File: src/rtl/gcd_pkg.sv
// gcd_pkg: definitions shared by the GCD datapath and its control FSM.
// Latency: n/a (types and constants only).
// Backpressure: n/a.
// Contents: default widths, select encodings for xsel/ysel, status flag bundle.
package gcd_pkg;

  localparam int WIDTH_DEF = 8;
  localparam int CNT_W_DEF = 8;

  // Operand source selects as driven on xsel/ysel.
  localparam logic SEL_INPUT = 1'b1;  // take xin/yin
  localparam logic SEL_DIFF  = 1'b0;  // take the running difference

  // Status the control FSM branches on.
  typedef struct packed {
    logic eqflg;  // X == Y
    logic ltflg;  // X < Y, unsigned
    logic zflg;   // X == 0 or Y == 0
  } flags_t;

endpackage

File: src/rtl/gcd_datapath_if.sv
// gcd_datapath_if: command/status bundle between the GCD control FSM and datapath.
// Latency: n/a (wires only).
// Backpressure: none; commands are acted on at every clock edge.
// master: FSM side, drives operands and load/select commands, reads flags/results.
// slave:  datapath side, the mirror image.
interface gcd_datapath_if
  import gcd_pkg::*;
#(
  parameter int WIDTH = WIDTH_DEF,
  parameter int CNT_W = CNT_W_DEF
) ();

  logic [WIDTH-1:0] xin;
  logic [WIDTH-1:0] yin;
  logic             xsel;
  logic             ysel;
  logic             xld;
  logic             yld;
  logic             gld;
  logic             eqflg;
  logic             ltflg;
  logic             zflg;
  logic [WIDTH-1:0] gcd;
  logic             valid;
  logic [CNT_W-1:0] iters;

  modport master (
    output xin, yin, xsel, ysel, xld, yld, gld,
    input  eqflg, ltflg, zflg, gcd, valid, iters
  );

  modport slave (
    input  xin, yin, xsel, ysel, xld, yld, gld,
    output eqflg, ltflg, zflg, gcd, valid, iters
  );

endinterface

File: src/rtl/gcd_sub_cmp.sv
// gcd_sub_cmp: both-direction differences and compare flags for the X/Y operands.
// Latency: purely combinational.
// Backpressure: none.
// Ports: x, y in; xmy = x-y, ymx = y-x (modulo 2^WIDTH); flags = {eq, lt, zero}.
module gcd_sub_cmp
  import gcd_pkg::*;
#(
  parameter int WIDTH = WIDTH_DEF
) (
  input  logic [WIDTH-1:0] x,
  input  logic [WIDTH-1:0] y,
  output logic [WIDTH-1:0] xmy,
  output logic [WIDTH-1:0] ymx,
  output flags_t           flags
);

  // Both differences are always produced so a simultaneous X and Y subtract
  // load sees values computed from the same pre-edge operands.
  assign xmy = x - y;
  assign ymx = y - x;

  always_comb begin
    flags       = '0;
    flags.eqflg = (x == y);
    flags.ltflg = (x < y);
    flags.zflg  = (x == '0) || (y == '0);
  end

endmodule

File: src/rtl/gcd_datapath.sv
// gcd_datapath: X/Y operand registers, G result, iteration counter and valid flag for the GCD FSM.
// Latency: loads take effect on the clock edge; flags follow X/Y with no extra pipeline stage.
// Backpressure: none; every asserted load is executed on the next edge.
// Ports: clk, clr (async, active-high), dp (slave side of gcd_datapath_if).
module gcd_datapath
  import gcd_pkg::*;
#(
  parameter int WIDTH = WIDTH_DEF,
  parameter int CNT_W = CNT_W_DEF
) (
  input logic           clk,
  input logic           clr,
  gcd_datapath_if.slave dp
);

  localparam logic [CNT_W-1:0] ITERS_MAX = '1;

  logic [WIDTH-1:0] x_q;
  logic [WIDTH-1:0] y_q;
  logic [WIDTH-1:0] g_q;
  logic             valid_q;
  logic [CNT_W-1:0] iters_q;

  logic [WIDTH-1:0] xmy;
  logic [WIDTH-1:0] ymx;
  flags_t           flags;

  logic [WIDTH-1:0] x_src;
  logic [WIDTH-1:0] y_src;
  logic             op_ld;
  logic             sub_ld;

  gcd_sub_cmp #(
    .WIDTH (WIDTH)
  ) u_sub_cmp (
    .x     (x_q),
    .y     (y_q),
    .xmy   (xmy),
    .ymx   (ymx),
    .flags (flags)
  );

  assign x_src = (dp.xsel == SEL_INPUT) ? dp.xin : xmy;
  assign y_src = (dp.ysel == SEL_INPUT) ? dp.yin : ymx;

  // A fresh operand starts a new computation; a subtract load is one
  // iteration of the current one. Both X and Y subtracting counts once.
  assign op_ld  = (dp.xld && (dp.xsel == SEL_INPUT)) || (dp.yld && (dp.ysel == SEL_INPUT));
  assign sub_ld = (dp.xld && (dp.xsel == SEL_DIFF))  || (dp.yld && (dp.ysel == SEL_DIFF));

  always_ff @(posedge clk or posedge clr) begin
    if (clr) begin
      x_q     <= '0;
      y_q     <= '0;
      g_q     <= '0;
      valid_q <= 1'b0;
      iters_q <= '0;
    end else begin
      if (dp.xld) x_q <= x_src;
      if (dp.yld) y_q <= y_src;
      // G always takes the pre-edge X, even when X is reloaded this cycle.
      if (dp.gld) g_q <= x_q;

      // A new operand invalidates the result, even if G is latched this cycle.
      if (op_ld)       valid_q <= 1'b0;
      else if (dp.gld) valid_q <= 1'b1;

      if (op_ld)
        iters_q <= '0;
      else if (sub_ld && (iters_q != ITERS_MAX))
        iters_q <= iters_q + CNT_W'(1);
    end
  end

  assign dp.eqflg = flags.eqflg;
  assign dp.ltflg = flags.ltflg;
  assign dp.zflg  = flags.zflg;
  assign dp.gcd   = g_q;
  assign dp.valid = valid_q;
  assign dp.iters = iters_q;

endmodule
File: src/flat_wrapper.sv
// flat-port wrapper written by rule: the top's interface ports become plain ports
module gcd_datapath_flat import gcd_pkg::*;
#(
  parameter int WIDTH = WIDTH_DEF,
  parameter int CNT_W = CNT_W_DEF
)
  (clk, clr, dp_xin, dp_yin, dp_xsel, dp_ysel, dp_xld, dp_yld, dp_gld, dp_eqflg, dp_ltflg, dp_zflg, dp_gcd, dp_valid, dp_iters);
  gcd_datapath_if #(.WIDTH(WIDTH), .CNT_W(CNT_W)) dp_i ();
  input logic clk;
  input logic clr;
  input wire logic [$bits(dp_i.xin)-1:0] dp_xin;
  input wire logic [$bits(dp_i.yin)-1:0] dp_yin;
  input wire logic [$bits(dp_i.xsel)-1:0] dp_xsel;
  input wire logic [$bits(dp_i.ysel)-1:0] dp_ysel;
  input wire logic [$bits(dp_i.xld)-1:0] dp_xld;
  input wire logic [$bits(dp_i.yld)-1:0] dp_yld;
  input wire logic [$bits(dp_i.gld)-1:0] dp_gld;
  output wire logic [$bits(dp_i.eqflg)-1:0] dp_eqflg;
  output wire logic [$bits(dp_i.ltflg)-1:0] dp_ltflg;
  output wire logic [$bits(dp_i.zflg)-1:0] dp_zflg;
  output wire logic [$bits(dp_i.gcd)-1:0] dp_gcd;
  output wire logic [$bits(dp_i.valid)-1:0] dp_valid;
  output wire logic [$bits(dp_i.iters)-1:0] dp_iters;
  assign dp_i.xin = dp_xin;
  assign dp_i.yin = dp_yin;
  assign dp_i.xsel = dp_xsel;
  assign dp_i.ysel = dp_ysel;
  assign dp_i.xld = dp_xld;
  assign dp_i.yld = dp_yld;
  assign dp_i.gld = dp_gld;
  assign dp_eqflg = dp_i.eqflg;
  assign dp_ltflg = dp_i.ltflg;
  assign dp_zflg = dp_i.zflg;
  assign dp_gcd = dp_i.gcd;
  assign dp_valid = dp_i.valid;
  assign dp_iters = dp_i.iters;
  gcd_datapath #(.WIDTH(WIDTH), .CNT_W(CNT_W)) u_core (.clk(clk), .clr(clr), .dp(dp_i));
endmodule
File: config.mk
export PLATFORM = asap7
export DESIGN_NAME = gcd_datapath_flat
export DESIGN_NICKNAME = d
export VERILOG_FILES = /design/src/rtl/gcd_pkg.sv /design/src/rtl/gcd_datapath_if.sv /design/src/rtl/gcd_sub_cmp.sv /design/src/rtl/gcd_datapath.sv /design/src/flat_wrapper.sv
export SDC_FILE = /design/constraint.sdc
export NUM_CORES = 1
export LEC_CHECK = 0
export ABC_AREA = 1
export BUFFER_PORTS_ARGS = -buffer_cell BUFx2_ASAP7_75t_R
export CORE_ASPECT_RATIO = 1.25
export CORE_UTILIZATION = 58
export CORNER = TC
export DETAILED_ROUTE_END_ITERATION = 8
export PLACE_DENSITY = 0.82
export SYNTH_ARGS = -nofsm -noshare
export SYNTH_HDL_FRONTEND = slang
export SYNTH_HIERARCHICAL = 1
export SYNTH_MINIMUM_KEEP_SIZE = 0
export SYNTH_SLANG_ARGS = --single-unit
File: constraint.sdc
# times in ps, capacitances in fF
create_clock -name clk -period 360 [get_ports clk]
set_input_delay 18 -clock clk [delete_from_list [all_inputs] [get_ports clk]]
set_output_delay 18 -clock clk [all_outputs]
set_load 10 [all_outputs]
==> results.json <==
{
  "crit_top_cell": "INVx2",
  "cp.required_ps": 342,
  "dp_hpwl_um": 597.5,
  "grt.busiest_layer": "M3",
  "multi_input_comb_area_um2": 21.97,
  "crit_path_max_incr_delay_ps": 73,
  "drt_iter0_drc": 32,
  "wl_um": 741,
  "p_leak_nw": 28.59,
  "fillers": 372,
  "cts_buffers": 5,
  "worstMarginPinSlew_ps": 112.0,
  "synth_seq_area_share_pct": 32.70,
  "max_freq_mhz": 2896,
  "clock_tree.buffer_depth": 2,
  "initial_core_util_pct": 59.34,
  "place.gp.congestion": 0.5190,
  "synth_area_um2": 38.26,
  "path_class": "reg2out",
  "grt_util_m4_pct": 1.622,
  "dr.pass1.iters": 2,
  "hold_viol": 0,
  "path_clk_slew_ps": 31,
  "grt_use_total_pct": 9.322,
  "diodes": 0,
  "place_ws_ps": 52.59,
  "vias_per_cell": 6.011,
  "period_minus_slack_ps": 345.3,
  "pwr-share-comb_pct": 73.8,
  "pwr-share-clk_pct": 7.1,
  "crit_family": "buffers and inverters",
  "yosys_warnings": 34,
  "fin_skew_ps": 5.269,
  "dp.cells": 430,
  "grt_use_m3_pct": 21.61,
  "route.detailed.drc": 0,
  "yosys.area.top_type": "DFFASRHQNx1",
  "relSlewSlack_pct": 64.99,
  "final_cells": 454,
  "synth_area_per_cell_um2": 0.1293,
  "ant_nets": 0,
  "path_cells": "INVx2, INVx2, FAx1, INVx1, OAI21x1, AND2x2, NOR2x1, BUFx2",
  "finalSetupViolations": 0,
  "r2r_slack_ps": 57,
  "reg2reg_depth": 8,
  "postSynthCellCount": 296,
  "hold_depth": 3,
  "grt_pass1_wl_um": 1233,
  "final_max_slew_viol_count": 0,
  "power_switching_uw": 430.5,
  "ys_ff_latch": 33,
  "min_to": "u_core/y_q[3]",
  "crit_path_start_kind": "flip-flop",
  "nets": 413,
  "areaGrowthSynthToFinish_pct": 19.70,
  "cts_tree": "built",
  "hp-class": "in2reg",
  "endpoint_kind": "output pin",
  "path_buf_inv": 4,
  "grt-ovfl-total": 0,
  "p_per_area_mw_per_mm2": 18810,
  "holdWs_ps": 5.180,
  "r2r-end": "u_core/y_q[6]",
  "swShare_pct": 49.97,
  "rsz0062_at_grt": "no",
  "path_max_fanout": 7,
  "status": "completed",
  "synth_area_leaders": "DFFASRHQNx1, NOR2x1, XOR2x2",
  "drive_above_1_share_pct": 30.67,
  "internal_power_uw": 431.1,
  "synth_comb_area_leader": "simple AND/OR/NAND/NOR gates",
  "synth_top_area_share_pct": 32.70,
  "wl_per_cell_um": 1.632,
  "rows": 33,
  "synth-compound-area-share_pct": 19.86,
  "cp.arrival_ps": 327,
  "fin_tns_setup_ps": 0,
  "fp.dieArea_um2": 102.6,
  "drv_cap": 0,
  "seq_area_um2": 12.51,
  "hold_start": "dp_yin[3]",
  "die_x_um": 9.264,
  "io_pins": 43,
  "r2r_start": "u_core/y_q[1]",
  "finish.utilization_pct": 71.03,
  "ir_worst_vdd_mv": 5.183,
  "cts-root-buf": "BUFx2",
  "cts_sinks": 33,
  "ys_types": 27,
  "vias": 2729,
  "synthAdderAreaFrac_pct": 1.067,
  "use_m2_pct": 19.08,
  "h-tree-depth": 2,
  "synthSimpleGateAreaFrac_pct": 25.95,
  "clk-insertion-delay-late_ps": 51,
  "grt_max_degree": 34,
  "io_buffer_count": 42,
  "die_y_um": 11.08,
  "cts_setup_buffers": 0,
  "slowest_stage": "DFFASRHQNx1",
  "fin_crit_sh_pct": 95.90,
  "fin_ws_ps": 14.75,
  "grt_pass1_vias": 2693,
  "coreArea_um2": 64.47,
  "power_frac_seq_pct": 19.2,
  "synth_xor_area_share_pct": 10.56
}
## power by group through the flow
stage / clock network, mW / logic [mW] / registers, mW
finish: 0.0611 / 0.635 / 0.165
global route: 0.0647 / 0.661 / 0.167
CTS: 0.0619 / 0.635 / 0.166
detailed placement: 0 / 0.628 / 0.168
global placement: 0 / 0.624 / 0.168
floorplan: 0 / 0.568 / 0.165
## sequential cells by signal (all words and copies together), names as in the netlist
name,count
u_core/y_q,8
u_core/x_q,8
u_core/dp.iters,8
u_core/dp.valid,1
u_core/dp.gcd,8
## worst min-delay path, cell delays in order
cell	delay (ps)
BUFx2	15
BUFx2	17
AO221x1	25
## cells in the mapped netlist (all sizes together)
| cell | n |
|---|---|
| INV | 63 |
| NOR2 | 50 |
| NAND2 | 36 |
| DFFASRHQN | 33 |
| XOR2 | 22 |
| OAI21 | 19 |
| AO221 | 16 |
| AOI21 | 15 |
| AO21 | 10 |
| BUF | 7 |
| AND2 | 4 |
| AND3 | 4 |
| NAND3 | 4 |
| AND4 | 3 |
| OA21 | 3 |
| XNOR2 | 3 |
| FA | 2 |
| AO32 | 1 |
| TIEHI | 1 |
## layout make-up
cell class / instances / area share [%]
multi-input combinational: 192 / 47.98
clock buffer: 7 / 1.337
timing repair buffer: 60 / 9.583
sequential: 33 / 27.32
tie: 33 / 3.152
inverter: 63 / 6.431
tap: 66 / 4.202
## through the flow
step	cell area, µm²	total power [mW]
after detailed placement	43.93	0.7966
after global placement	43.93	0.7913
after CTS	45.80	0.8625
after floorplan	39.66	0.7323
after global routing	45.80	0.8930
final	45.80	0.8616
## worst max-delay path by stage
| stage | slack, ps | cells past startpoint | end | startpoint |
|---|---|---|---|---|
| finish | 15 | 8 | dp_ltflg | u_core/x_q[1] |
| global route | 0.3 | 8 | dp_ltflg | u_core/x_q[1] |
| CTS | 15 | 8 | dp_ltflg | u_core/x_q[1] |
| detailed placement | 53 | 8 | dp_ltflg | u_core/x_q[1] |
| global placement | 58 | 8 | dp_ltflg | u_core/x_q[1] |
| floorplan | 82 | 9 | u_core/x_q[6] | u_core/x_q[1] |
## cells in the final DEF (no fill, tap or decap)
master and count:
BUFx2 65, INVx1 54, NOR2x1 44, DFFASRHQNx1 33
TIEHIx1 33, NAND2x1 29, XOR2x2 21, OAI21x1 19
AO221x1 16, AOI21x1 15, AO21x1 10, NAND2x2 7
INVx2 7, NOR2x2 6, AND2x2 4, AND3x1 4
NAND3x1 4, OA21x2 3, AND4x1 3, XNOR2x2 2
FAx1 2, BUFx8 1, INVx5 1, BUFx3 1
XOR2x1 1, INVx3 1, XNOR2x1 1, AO32x1 1
## per-layer routing
layer	wire length, µm	part of all wire, %	vias up
M7	0	0	-
M2	247	33	1482
M3	412	56	147
M1	-	-	1073
M4	59	8.0	27
M6	0	0	0
M5	21	2.8	0
## kinds of logic after synthesis
logic type | Yosys count
flip-flops | 33
AND/OR/NAND/NOR | 101
XOR/XNOR | 25
other | 1
buffers and inverters | 70
adder cells (fa/ha/maj) | 2
AO/OA/AOI/OAI | 64
## timing repair
item / 4_1_cts / 5_1_grt
endpoints found under the hold margin: 20 / 0
endpoints found under the setup margin: 1 / 0
hold buffers: 17 / 0
gates resized for setup: 1 / 0
No activity file was read; power rests on OpenSTA's default activity.
